File: config.mk
export PLATFORM = asap7
export DESIGN_NAME = leb128_encode_stream
export DESIGN_NICKNAME = d
export VERILOG_FILES = /design/src/rtl/leb128_pkg.sv /design/src/rtl/leb128_len_calc.sv /design/src/rtl/leb128_encode_stream.sv
export SDC_FILE = /design/constraint.sdc
export NUM_CORES = 1
export LEC_CHECK = 0
export BUFFER_PORTS_ARGS = -buffer_cell BUFx2_ASAP7_75t_R
export CAP_MARGIN = 0
export CORE_ASPECT_RATIO = 0.7
export CORE_MARGIN = 1
export CORE_UTILIZATION = 60
export CORNER = TC
export CTS_CLUSTER_DIAMETER = 50
export DETAILED_ROUTE_END_ITERATION = 8
export PLACE_DENSITY_LB_ADDON = 0.08
export SYNTH_ARGS = -nofsm -noshare
export SYNTH_HDL_FRONTEND = slang
export SYNTH_SLANG_ARGS = --single-unit
File: constraint.sdc
# times in ps, capacitances in fF
create_clock -name clk -period 720 [get_ports clk]
set_clock_uncertainty 20 [all_clocks]
set_input_delay 108 -clock clk [delete_from_list [all_inputs] [get_ports clk]]
set_output_delay 108 -clock clk [all_outputs]
set_load 3 [all_outputs]
File: src/rtl/leb128_pkg.sv
`default_nettype none
// ============================================================================
//  Module      : leb128_pkg
//  Description : Shared LEB128 constants, state encoding and byte-packing
//                helper used by the encoder and the instruction-stream decoder.
//  Revision    : 1.0 - initial release
// ============================================================================
package leb128_pkg;

  // Widest integer carried by the LEB128 path and its longest encoding.
  localparam int LEB128_DATA_W    = 64;
  localparam int LEB128_MAX_BYTES = 10;

  // Each LEB128 byte carries seven payload bits; bit 7 flags continuation.
  localparam int LEB128_PAYLOAD_W = 7;
  localparam int LEB128_CONT_BIT  = 7;

  // Width of byte-count / byte-index fields (holds 0..10).
  localparam int LEB128_CNT_W     = 4;

  // Stream FSM states, explicitly encoded.
  typedef enum logic [0:0] {
    LEB_IDLE = 1'b0,
    LEB_EMIT = 1'b1
  } leb_state_e;

  // Assemble one wire byte from a payload chunk; the continuation flag is set
  // on every byte except the final one.
  function automatic logic [7:0] leb128_pack_byte(
    input logic                        i_last,
    input logic [LEB128_PAYLOAD_W-1:0] i_chunk
  );
    logic [7:0] v_byte;
    v_byte                  = {1'b0, i_chunk};
    v_byte[LEB128_CONT_BIT] = ~i_last;
    return v_byte;
  endfunction

endpackage : leb128_pkg
`default_nettype wire

File: src/rtl/leb128_len_calc.sv
`default_nettype none
// ============================================================================
//  Module      : leb128_len_calc
//  Description : Combinational LEB128 encoded length (1..MAX) of an integer,
//                unsigned or signed. Also usable for offset precomputation.
//  Revision    : 1.0 - initial release
// ============================================================================
module leb128_len_calc
  import leb128_pkg::*;
#(
  parameter int DATA_W = 64,
  parameter int CNT_W  = 4
) (
  input  logic [DATA_W-1:0] i_value,
  input  logic              i_signed,
  output logic [CNT_W-1:0]  o_byte_cnt
);

  // Wide enough to hold DATA_W+1 significant bits.
  localparam int POS_W = $clog2(DATA_W + 2);

  logic             w_sign;
  logic [POS_W-1:0] w_pos;
  logic [POS_W-1:0] w_bits;

  // Significant bits: position of the highest bit that differs from the
  // reference bit (0 for unsigned, the sign for signed), plus a sign bit
  // when signed. A value with no significant bits still takes one byte.
  always_comb begin
    w_sign = i_signed & i_value[DATA_W-1];
    w_pos  = '0;
    for (int i = 0; i < DATA_W; i++) begin
      if (i_value[i] != w_sign) begin
        w_pos = POS_W'(i + 1);
      end
    end
    w_bits = w_pos + (i_signed ? POS_W'(1) : POS_W'(0));
    if (w_bits == '0) begin
      o_byte_cnt = CNT_W'(1);
    end else begin
      o_byte_cnt = CNT_W'((w_bits + POS_W'(LEB128_PAYLOAD_W - 1)) / POS_W'(LEB128_PAYLOAD_W));
    end
  end

endmodule : leb128_len_calc
`default_nettype wire

File: src/rtl/leb128_encode_stream.sv
`default_nettype none
// ============================================================================
//  Module      : leb128_encode_stream
//  Description : Sequential ULEB128/SLEB128 encoder. Accepts one 64-bit value
//                per transaction and emits its minimal LEB128 encoding one
//                byte per cycle on a valid/ready byte stream.
//  Revision    : 1.0 - initial release
// ============================================================================
module leb128_encode_stream
  import leb128_pkg::*;
#(
  parameter  int DATA_W    = 64,
  localparam int MAX_BYTES = (DATA_W + LEB128_PAYLOAD_W - 1) / LEB128_PAYLOAD_W,
  localparam int CNT_W     = $clog2(MAX_BYTES + 1)
) (
  input  logic              clk,
  input  logic              rst_n,
  input  logic [DATA_W-1:0] uint_in,
  input  logic              signed_encode,
  input  logic              in_valid,
  output logic              in_ready,
  output logic [7:0]        byte_out,
  output logic              out_valid,
  input  logic              out_ready,
  output logic              out_last,
  output logic [CNT_W-1:0]  byte_cnt,
  output logic [CNT_W-1:0]  byte_idx
);

  localparam int PW = LEB128_PAYLOAD_W;

  leb_state_e        r_state;
  leb_state_e        w_state_nxt;
  logic [DATA_W-1:0] r_sr;
  logic              r_signed;
  logic [CNT_W-1:0]  r_byte_cnt;
  logic [CNT_W-1:0]  r_byte_idx;

  logic [CNT_W-1:0]  w_len;
  logic [PW-1:0]     w_chunk;
  logic [DATA_W-1:0] w_rest;
  logic              w_last;
  logic              w_emit;
  logic              w_in_ready;
  logic              w_accept;
  logic              w_byte_hs;

  // Length is computed from the raw input so it is ready at the accept edge.
  leb128_len_calc #(
    .DATA_W (DATA_W),
    .CNT_W  (CNT_W)
  ) u_len_calc (
    .i_value    (uint_in),
    .i_signed   (signed_encode),
    .o_byte_cnt (w_len)
  );

  // Split the shift register into this byte's payload and the remainder,
  // and decide whether the remainder is fully implied by the payload.
  always_comb begin
    w_chunk = r_sr[PW-1:0];
    if (r_signed) begin
      w_rest = {{PW{r_sr[DATA_W-1]}}, r_sr[DATA_W-1:PW]};
      w_last = ((w_rest == '0) && !w_chunk[PW-1]) ||
               ((w_rest == '1) &&  w_chunk[PW-1]);
    end else begin
      w_rest = {{PW{1'b0}}, r_sr[DATA_W-1:PW]};
      w_last = (w_rest == '0);
    end
  end

  // Handshake qualifiers; a new value may enter on the final-byte handshake.
  always_comb begin
    w_emit     = (r_state == LEB_EMIT);
    w_in_ready = (r_state == LEB_IDLE) | (w_emit & w_last & out_ready);
    w_accept   = in_valid & w_in_ready;
    w_byte_hs  = w_emit & out_ready;
  end

  // State register.
  always_ff @(posedge clk or negedge rst_n) begin
    if (!rst_n) begin
      r_state <= LEB_IDLE;
    end else begin
      r_state <= w_state_nxt;
    end
  end

  // Next-state logic: stay in EMIT across back-to-back values.
  always_comb begin
    w_state_nxt = r_state;
    case (r_state)
      LEB_IDLE: begin
        if (w_accept) begin
          w_state_nxt = LEB_EMIT;
        end
      end
      LEB_EMIT: begin
        if (w_byte_hs && w_last) begin
          w_state_nxt = w_accept ? LEB_EMIT : LEB_IDLE;
        end
      end
      default: begin
        w_state_nxt = LEB_IDLE;
      end
    endcase
  end

  // Datapath: load on accept, advance one payload chunk per non-final byte.
  always_ff @(posedge clk or negedge rst_n) begin
    if (!rst_n) begin
      r_sr       <= '0;
      r_signed   <= 1'b0;
      r_byte_cnt <= '0;
      r_byte_idx <= '0;
    end else if (w_accept) begin
      r_sr       <= uint_in;
      r_signed   <= signed_encode;
      r_byte_cnt <= w_len;
      r_byte_idx <= '0;
    end else if (w_byte_hs && !w_last) begin
      r_sr       <= w_rest;
      r_byte_idx <= r_byte_idx + CNT_W'(1);
    end
  end

  // Outputs: the byte lane is zero outside EMIT so stale data never shows.
  always_comb begin
    in_ready  = w_in_ready;
    out_valid = w_emit;
    out_last  = w_emit & w_last;
    byte_out  = w_emit ? leb128_pack_byte(w_last, w_chunk) : 8'h00;
    byte_cnt  = r_byte_cnt;
    byte_idx  = r_byte_idx;
  end

endmodule : leb128_encode_stream
`default_nettype wire

==> results of run 1 <==
[how the worst max path moves through the flow]
stage	depth (start not counted)	start	to	slack, ps
after CTS	20	uint_in[63]	byte_cnt[0]	67
after global placement	20	uint_in[63]	byte_cnt[0]	13
after global routing	20	uint_in[63]	byte_cnt[0]	48
after floorplan	20	signed_encode	byte_cnt[0]	80
final	20	uint_in[63]	byte_cnt[0]	55
after detailed placement	20	uint_in[63]	byte_cnt[0]	0.8
[registers in the layout, summed over array words and instances (netlist names)]
register / flops
out_valid: 1
byte_cnt: 4
r_signed: 1
r_sr: 64
byte_idx: 4
[cell families after synthesis]
group	count (synthesis)	share of synthesized area, %
simple gates	266	25.63
other cells	1	0.04536
flops	74	29.09
xor+xnor	34	5.655
buf+inv	111	6.925
compound gates	283	32.66
[cell usage in the layout, fill, tap and decap left out, drive strengths merged, types with 6 or more instances in the layout]
cell type,synthesis,final
AND4,24,24
AO32,6,6
NAND2,84,84
OA21,32,32
AO21,73,73
AOI21,67,67
OA211,66,66
BUF,50,111
AO22,6,6
OAI21,16,16
DFFASRHQN,74,74
AND3,37,37
OR3,25,25
XNOR2,34,34
OR4,19,19
OR5,11,11
AND2,24,24
TIEHI,1,74
NOR2,25,25
INV,61,63
AND5,8,8
OR2,7,7
[metrics by stage]
stage	total power, mW	std cells
after global routing	0.3682	981
after global placement	0.2799	967
after detailed placement	0.2823	967
final	0.3585	981
after CTS	0.3563	981
after floorplan	0.2514	842
[final cells by class]
type                       count  share of cell area, %
inverter                      61                  2.496
sequential                    74                  26.24
tap                           76                  2.073
clock buffer                  12                  1.282
clock inverter                 2                 0.1364
tie                           74                  3.027
multi-input combinational    583                  57.67
timing repair buffer          99                  7.078
[worst register-to-register path, stage delays in order (launching register included)]
cell,delay (ps)
DFFASRHQNx1,78
OR4x1,45
OR5x1,47
OR4x1,42
OR4x1,36
INVx1,10
AO21x1,24
AO21x1,26
AND2x2,63
INVx1,103
AND3x1,57
AO21x1,30
OA21x2,25
[power by group through the flow]
stage          Combinational, mW  Clock (mW)  Sequential (mW)
2_1_floorplan              0.107           0            0.144
3_3_place_gp               0.131           0            0.149
3_5_place_dp               0.133           0            0.149
4_1_cts                    0.133      0.0767            0.146
5_1_grt                    0.140      0.0803            0.148
6_report                   0.135      0.0773            0.147
[metal layers]
layer  share of wire, %  global-route usage, %
M3                   41                  22.16
M6                    0                      0
M5                  3.0                  3.460
M7                    0                      0
M2                   38                  36.64
M4                   18                  4.303
==> key figures, run 1 <==
Run status
  • Run status: completed

Timing
  • Total Negative Setup Slacks: 0 ps
  • Final slew viol count: 0
  • RSZ-0062 raised after global routing: no
  • Worst slew pin tran: 244.2 ps
  • Final hold violation count: 0
  • Final min period: 664.5 ps
  • Final setup margin: 55.47 ps
  • Final hold slack: 39.27 ps
  • Worst slew slack as a fraction of its limit: 23.68%
  • Final setup violating endpoints: 0
  • Fin crit share: 92.30%
  • Maximum frequency from static timing analysis: 1505 MHz

Clocking
  • Skew-Pair Late Insertion Delay: 64 ps
  • Clk slew on worst S/H paths: 21 ps
  • Number of hold buffers added after CTS: 0
  • Post-CTS Setup Inserts: 0
  • Cell chosen for the clock root: BUFx4
  • Resize count post-CTS: 0
  • CTS HTree Levels: 3
  • # clock sinks: 74
  • Worst-case clock buffer depth: 2
  • CTS buffer count: 9
  • Clock tree from TritonCTS: done

Global routing
  • Pin count of the biggest net entering global routing: 75
  • Vias in the first global route: 7,295
  • Sum of overflow across all layers after global routing: 0
  • Wire length of the first global-routing pass: 3779 um
  • Total GRT Usage: 13.41%

Critical path
  • Critical Path Start Type: input port
  • Total buffers and inverters traversed by the critical path: 3
  • Count of cells along the worst register-to-register path: 12
  • Critical path's slowest cell: AND2x2
  • Start of the worst register-to-register path: r_sr[43]
  • Critical path fanouts, max: 61
  • Required time of the worst setup path: 747 ps
  • Cell-by-cell listing of the critical path: BUFx2, AND2x2, BUFx10, XNOR2x2, AND2x2, AND3x1, INVx1, AO21x1, AO21x1, AO21x1, AO21x1, AO21x1, NAND2x2, AND2x2, AND3x1, OR3x1, AO211x2, AO31x2, AO22x1, AO22x2
  • Worst reg2reg endpoint: r_sr[58]
  • Crit path largest cell delay: 45 ps
  • Category of the worst setup path capture point: flip-flop
  • Endpoint arrival time on the critical path: 692 ps
  • Critical path's most frequent cell: AO21x1
  • CP delay by family, top: simple AND/OR/NAND/NOR gates
  • Crit Path Category: input port to flip-flop
  • Minimum setup slack among reg-to-reg paths: 111 ps

Power
  • Peak VDD IR: 1681 uV
  • Clock power frac: 21.6%
  • Static leakage: 80.16 nW
  • Relative contribution of combinational cells to total power: 37.5%
  • P_sw: 0.1339 mW
  • Power per cell area: 3353 nW/um^2
  • Sw Share: 37.36%
  • Internal cell power: 0.2245 mW
  • Fraction of power consumed by sequential logic: 40.9%

Yosys
  • Most repeated cell in the gate-level netlist after synthesis: NAND2x1
  • Synth cell types: 37
  • Share of the synthesized area in the top cell type: 29.09%
  • Leading post-synthesis cells by cell area: DFFASRHQNx1, AOI21x1, OA211x2
  • Synthesized area: 96.43 um^2
  • Top FF cell, synth: DFFASRHQNx1
  • Number of storage elements in the synthesis netlist: 74
  • Sequential fraction of the synthesis area: 29.09%
  • Largest area contributor in the synthesized netlist: DFFASRHQNx1
  • Most used standard cells in the synthesized netlist: NAND2x1, DFFASRHQNx1, AO21x1
  • Warning count from the yosys run: 1
  • Synthesized area per cell: 0.1254 um^2
  • Gate count after technology mapping: 769
  • Async S/R FF share, synth: 100.0%

Die
  • Initial core utilization: 62.16%
  • Top-level I/O count: 88
  • Die area: 216.2 um^2
  • Die outline width: 17.15 um
  • Chip Height: 12.61 um
  • Floorplan row count: 38
  • Core area: 155.1 um^2

Drt
  • Average wire per standard cell: 2.478 um
  • Number of detailed-route iterations in the first pass: 6
  • DRC Markers: 0
  • Vias: 8,429
  • Violation count after the first detailed-route iteration: 272
  • Total M4 wirelength after detailed routing: 436 um
  • Routed wire length: 2431 um
  • M3 Wirelength: 1008 um
  • Post-detailed-route via-to-cell ratio: 8.592
  • Antenna-violating nets left: 0
  • M2 Wirelength: 912 um

Placed design
  • Count of port buffers added during placement: 87
  • Worst slack after detailed placement: 0.8242 ps
  • Final HPWL DP: 1866 um
  • Instance area at placement: 105.4 um^2
  • Routability Congestion: 0.6145

Finish
  • Final design utilization: 68.92%
  • Sequential standard cell area: 28.05 um^2
  • Antenna Diode Count: 0
  • Area of combinational cells with multiple inputs: 61.66 um^2
  • Share of post-route cells with drive strength above 1: 31.71%
  • Total non-filler cell area in the finished layout: 106.9 um^2
  • Fill cell instance count of the final layout: 851
  • Final nets: 971
  • Post-synthesis to final-layout area growth: 10.87%

Worst hold path
  • Worst hold path endpoint: r_sr[0]
  • Type of the tightest min-delay check: flip-flop to flip-flop
  • Worst min-delay path startpoint: r_sr[0]
  • Min-Delay Path Depth: 1

Job
  • Maximum Capacitance Violations: 0
Power figures use the tool's default switching activity.
==> run 2, diff against run 1 <==
--- a/config.mk
+++ b/config.mk
@@ -9,11 +9,12 @@
 export CAP_MARGIN = 0
 export CORE_ASPECT_RATIO = 0.7
 export CORE_MARGIN = 1
-export CORE_UTILIZATION = 60
+export CORE_UTILIZATION = 45
 export CORNER = TC
 export CTS_CLUSTER_DIAMETER = 50
 export DETAILED_ROUTE_END_ITERATION = 8
 export PLACE_DENSITY_LB_ADDON = 0.08
+export REMOVE_ABC_BUFFERS = 1
 export SYNTH_ARGS = -nofsm -noshare
 export SYNTH_HDL_FRONTEND = slang
 export SYNTH_SLANG_ARGS = --single-unit
==> key figures, run 2 (synthesis results as in run 1) <==
Die
  • Die outline width: 19.50 um
  • Floorplan row count: 45
  • Top-level I/O count: 88
  • Initial core utilization: 45.50%
  • Core area: 211.9 um^2
  • Die area: 277.8 um^2
  • Chip Height: 14.25 um

Global routing
  • Vias in the first global route: 7,175
  • Sum of overflow across all layers after global routing: 0
  • Total GRT Usage: 11.47%
  • Wire length of the first global-routing pass: 3970 um
  • Pin count of the biggest net entering global routing: 96

Drt
  • DRC Markers: 0
  • Total M4 wirelength after detailed routing: 347 um
  • M2 Wirelength: 1117 um
  • M3 Wirelength: 1108 um
  • Vias: 8,369
  • Uppermost layer routed: M5
  • Average wire per standard cell: 2.644 um
  • Number of detailed-route iterations in the first pass: 4
  • Routed wire length: 2636 um
  • Violation count after the first detailed-route iteration: 289
  • Post-detailed-route via-to-cell ratio: 8.394
  • Antenna-violating nets left: 0

Finish
  • Antenna Diode Count: 0
  • Fill cell instance count of the final layout: 1,156
  • Register bank with the most flops: r_sr
  • Final nets: 971
  • Post-synthesis to final-layout area growth: 11.69%
  • Share of post-route cells with drive strength above 1: 31.86%
  • Flip-flop count of the largest register after layout: 64
  • Most common library cell in the layout ignoring fill and taps: BUFx2
  • Most used cells in the layout excluding fill and tap cells: BUFx2, NAND2x1, DFFASRHQNx1, TIEHIx1, AO21x1

Critical path
  • Critical Path Start Type: input port
  • Critical path fanouts, max: 10
  • Start of the worst register-to-register path: r_sr[41]
  • Category of the worst setup path capture point: flip-flop
  • Worst reg2reg endpoint: r_sr[24]
  • Crit Path Category: input port to flip-flop
  • Count of cells along the worst register-to-register path: 10
  • Minimum setup slack among reg-to-reg paths: 162 ps
  • Endpoint arrival time on the critical path: 682 ps
  • Required time of the worst setup path: 760 ps

Worst hold path
  • Min-Delay Path Depth: 1
  • Worst min-delay path startpoint: r_sr[0]
  • Worst hold path endpoint: r_sr[0]
  • Type of the tightest min-delay check: flip-flop to flip-flop

Clocking
  • Resize count post-CTS: 0
  • Post-CTS Setup Inserts: 0
  • Clock tree from TritonCTS: done
  • Number of hold buffers added after CTS: 0
  • Worst-case clock buffer depth: 2
  • Cell chosen for the clock root: BUFx4
  • Clk slew on worst S/H paths: 27 ps
  • CTS buffer count: 9
  • Skew-Pair Late Insertion Delay: 66 ps
  • CTS HTree Levels: 3
  • # clock sinks: 74

Timing
  • Final setup margin: 78.05 ps
  • Final min period: 642.0 ps
  • Fin crit share: 89.16%
  • Final setup violating endpoints: 0
  • RSZ-0062 raised after global routing: no
  • Worst slew pin tran: 248.3 ps
  • Worst slew slack as a fraction of its limit: 22.42%
  • Final hold slack: 38.80 ps
  • Final hold violation count: 0
  • Final slew viol count: 0
  • Maximum frequency from static timing analysis: 1558 MHz

Placed design
  • Final HPWL DP: 1970 um
  • Worst slack after detailed placement: 15.04 ps
  • Count of port buffers added during placement: 87
  • Routability Congestion: 0.5990

Job
  • Maximum Capacitance Violations: 0

Power
  • Static leakage: 80.21 nW
  • Peak VDD IR: 1122 uV
  • Power per cell area: 3402 nW/um^2

Run status
  • Run status: completed
run 2: how the worst max path moves through the flow:
stage,start,end,slack [ps],depth (start not counted)
CTS,signed_encode,byte_cnt[0],86,20
global route,uint_in[63],byte_cnt[0],71,21
global placement,signed_encode,byte_cnt[0],24,20
finish,signed_encode,byte_cnt[0],78,20
floorplan,r_sr[48],r_sr[57],-52,12
detailed placement,signed_encode,byte_cnt[0],15,20
run 2: final cells by class:
class                      count  area [um^2]  area share (%)
multi-input combinational    583        61.66           57.25
sequential                    74        28.05           26.05
timing repair buffer          99        7.567           7.026
tie                           74        3.237           3.005
inverter                      61        2.668           2.477
tap                           90        2.624           2.437
clock buffer                  10        1.094           1.015
clock inverter                 6       0.8019          0.7446
run 2: metrics by stage:
step	utilization, %	area [um^2]	TNS, ps	total power [mW]	std cells
2_1_floorplan	-	95.62	-1184	0.2460	792
3_3_place_gp	49.93	105.8	0	0.2831	981
3_5_place_dp	49.93	105.8	0	0.2842	981
4_1_cts	50.82	107.7	0	0.3657	997
5_1_grt	50.82	107.7	0	0.3782	997
6_report	50.82	107.7	0	0.3664	997
run 2: where the power goes:
part	total, mW	internal [mW]	leakage, nW	switching, mW
clock network	0.0835	0.0322	2.04	0.0513
registers	0.147	0.125	13.8	0.0220
logic	0.135	0.0638	64.3	0.0716
total	0.366	0.221	80.2	0.145
run 2: layer usage:
layer / GRT usage, % / vias to the layer above
M1: - / 2983
M2: 30.71 / 4647
M3: 19.72 / 674
M4: 3.636 / 65
M5: 2.065 / 0
M6: 0 / 0
M7: 0 / -
run 2: critical path, cell delays in order:
cell and delay (ps):
BUFx2 15, BUFx3 29, AND3x1 35, NAND2x1 15
AO32x1 33, AO32x1 32, AO32x1 33, AO21x1 21
AO22x1 25, AO21x1 23, AOI22x1 14, OA211x2 29
OAI21x1 16, AO21x1 50, OA211x2 55, OA21x2 31
OR3x1 29, OA22x2 28, AO221x1 31, AO22x2 26
==> run 3, diff against run 2 <==
==> constraint.sdc (replaced) <==
# times in ps, capacitances in fF
create_clock -name clk -period 687 [get_ports clk]
set_clock_uncertainty 20 [all_clocks]
set_input_delay 103.05 -clock clk [delete_from_list [all_inputs] [get_ports clk]]
set_output_delay 103.05 -clock clk [all_outputs]
set_load 3 [all_outputs]
==> key figures, run 3 (synthesis results as in run 1) <==
Run status
  • Run status: completed

Finish
  • Share of post-route cells with drive strength above 1: 32.24%
  • Most used cells in the layout excluding fill and tap cells: BUFx2, NAND2x1, DFFASRHQNx1, TIEHIx1, AO21x1
  • Most common library cell in the layout ignoring fill and taps: BUFx2
  • Antenna Diode Count: 0
  • Flip-flop count of the largest register after layout: 64
  • Fill cell instance count of the final layout: 1,205
  • Register bank with the most flops: r_sr
  • Post-synthesis to final-layout area growth: 12.13%
  • Final nets: 976

Clocking
  • Clock tree from TritonCTS: done
  • Cell chosen for the clock root: BUFx4
  • Resize count post-CTS: 0
  • Number of hold buffers added after CTS: 0
  • Worst-case clock buffer depth: 2
  • CTS HTree Levels: 3
  • Clk slew on worst S/H paths: 27 ps
  • Post-CTS Setup Inserts: 0
  • CTS buffer count: 9
  • # clock sinks: 74
  • Skew-Pair Late Insertion Delay: 66 ps

Job
  • Maximum Capacitance Violations: 0

Power
  • Internal cell power: 0.2333 mW
  • P_sw: 0.1523 mW
  • Sw Share: 39.50%
  • Total power: 0.3857 mW
  • Power per cell area: 3567 nW/um^2
  • Static leakage: 81.19 nW
  • Relative contribution of combinational cells to total power: 37.2%
  • Clock power frac: 22.8%
  • Fraction of power consumed by sequential logic: 40.0%
  • Peak VDD IR: 1395 uV

Global routing
  • Sum of overflow across all layers after global routing: 0
  • Vias in the first global route: 7,292
  • Wire length of the first global-routing pass: 4019 um
  • Total GRT Usage: 11.57%
  • Pin count of the biggest net entering global routing: 96

Die
  • Core area: 211.9 um^2
  • Die outline width: 19.50 um
  • Die area: 277.8 um^2
  • Top-level I/O count: 88
  • Floorplan row count: 45
  • Initial core utilization: 45.50%
  • Chip Height: 14.25 um

Timing
  • Final min period: 623.3 ps
  • Fin crit share: 90.73%
  • Final hold slack: 25.11 ps
  • Final slew viol count: 0
  • Worst slew slack as a fraction of its limit: 39.82%
  • Maximum frequency from static timing analysis: 1604 MHz
  • RSZ-0062 raised after global routing: no
  • Final hold violation count: 0
  • Final setup violating endpoints: 0
  • Worst slew pin tran: 192.6 ps

Drt
  • Antenna-violating nets left: 0
  • DRC Markers: 0
  • Number of detailed-route iterations in the first pass: 4
  • Vias: 8,246
  • Violation count after the first detailed-route iteration: 189
  • Average wire per standard cell: 2.653 um
  • Post-detailed-route via-to-cell ratio: 8.230
  • Routed wire length: 2658 um

Worst hold path
  • Type of the tightest min-delay check: input port to async pin

Critical path
  • Critical Path Start Type: input port
  • Crit Path Category: input port to flip-flop
  • Required time of the worst setup path: 728 ps
  • Category of the worst setup path capture point: flip-flop
  • Critical path fanouts, max: 14
  • Endpoint arrival time on the critical path: 664 ps

Placed design
  • Final HPWL DP: 1996 um
  • Count of port buffers added during placement: 87
  • Routability Congestion: 0.6292
[run 3: cell count changes in the layout (fill, tap and decap cells not counted)]
cell,delta
BUFx6f,+3
BUFx3,+2
CKINVDCx5p33,-1
INVx3,-1
INVx4,+1
INVx6,+1
[run 3: area by class of cell]
cell class | count | area [um^2] | share of cell area (%)
clock buffer | 10 | 1.094 | 1.011
clock inverter | 6 | 0.6124 | 0.5663
inverter | 61 | 2.668 | 2.468
multi-input combinational | 583 | 61.66 | 57.03
sequential | 74 | 28.05 | 25.94
tap | 90 | 2.624 | 2.427
tie | 74 | 3.237 | 2.994
timing repair buffer | 104 | 8.179 | 7.565
[run 3: critical path, stage by stage]
cell and delay (ps):
BUFx2 18, BUFx6f 24, NAND2x2 15, BUFx3 36, XNOR2x2 44, AOI22x1 15, OA21x2 26, AO21x1 20
AO21x1 19, AO21x1 20, AO21x1 19, AND3x1 26, OAI21x1 16, OA21x2 35, AND2x2 31, OA211x2 44
OA21x2 31, OR3x1 29, OA22x2 29, AO221x1 31, AO22x2 27
[run 3: metal layers]
metal | vias to the layer above | routed length (um) | global-route usage, %
M6 | 0 | 1 | 0
M2 | 4572 | 1127 | 30.07
M7 | - | 0 | 0
M3 | 616 | 1136 | 20.67
M5 | 4 | 53 | 1.866
M1 | 2993 | - | -
M4 | 61 | 340 | 3.858
[run 3: final timing paths]
kind / startpoint / end / slack (ps) / cells after the start
max in group asynchronous: rst_n / r_sr[10] / 488 / 2
worst min-delay path: rst_n / out_valid / 25 / 1
worst max-delay path: signed_encode / byte_cnt[0] / 64 / 21
min in group clk: r_sr[3] / r_sr[3] / 39 / 1
worst min register to register: r_sr[3] / r_sr[3] / 39 / 1
worst max register to register: r_sr[54] / r_sr[25] / 125 / 10
[run 3: power by group through the flow]
stage	registers, mW	clock network (mW)	logic (mW)
global route	0.156	0.0923	0.150
finish	0.154	0.0877	0.144
detailed placement	0.157	0	0.143
global placement	0.157	0	0.141
floorplan	0.151	0	0.107
CTS	0.154	0.0887	0.143
[run 3: through the flow]
step	cells	cell area, um^2	util [%]	worst slack [ps]	TNS [ps]
after global routing	1002	108.1	51.02	54.16	0
after floorplan	792	95.62	-	-84.73	-2171
after global placement	986	106.4	50.22	5.817	0
final	1002	108.1	51.02	63.69	0
after detailed placement	986	106.4	50.22	-5.300	-5.771
after CTS	1002	108.1	51.02	64.75	0
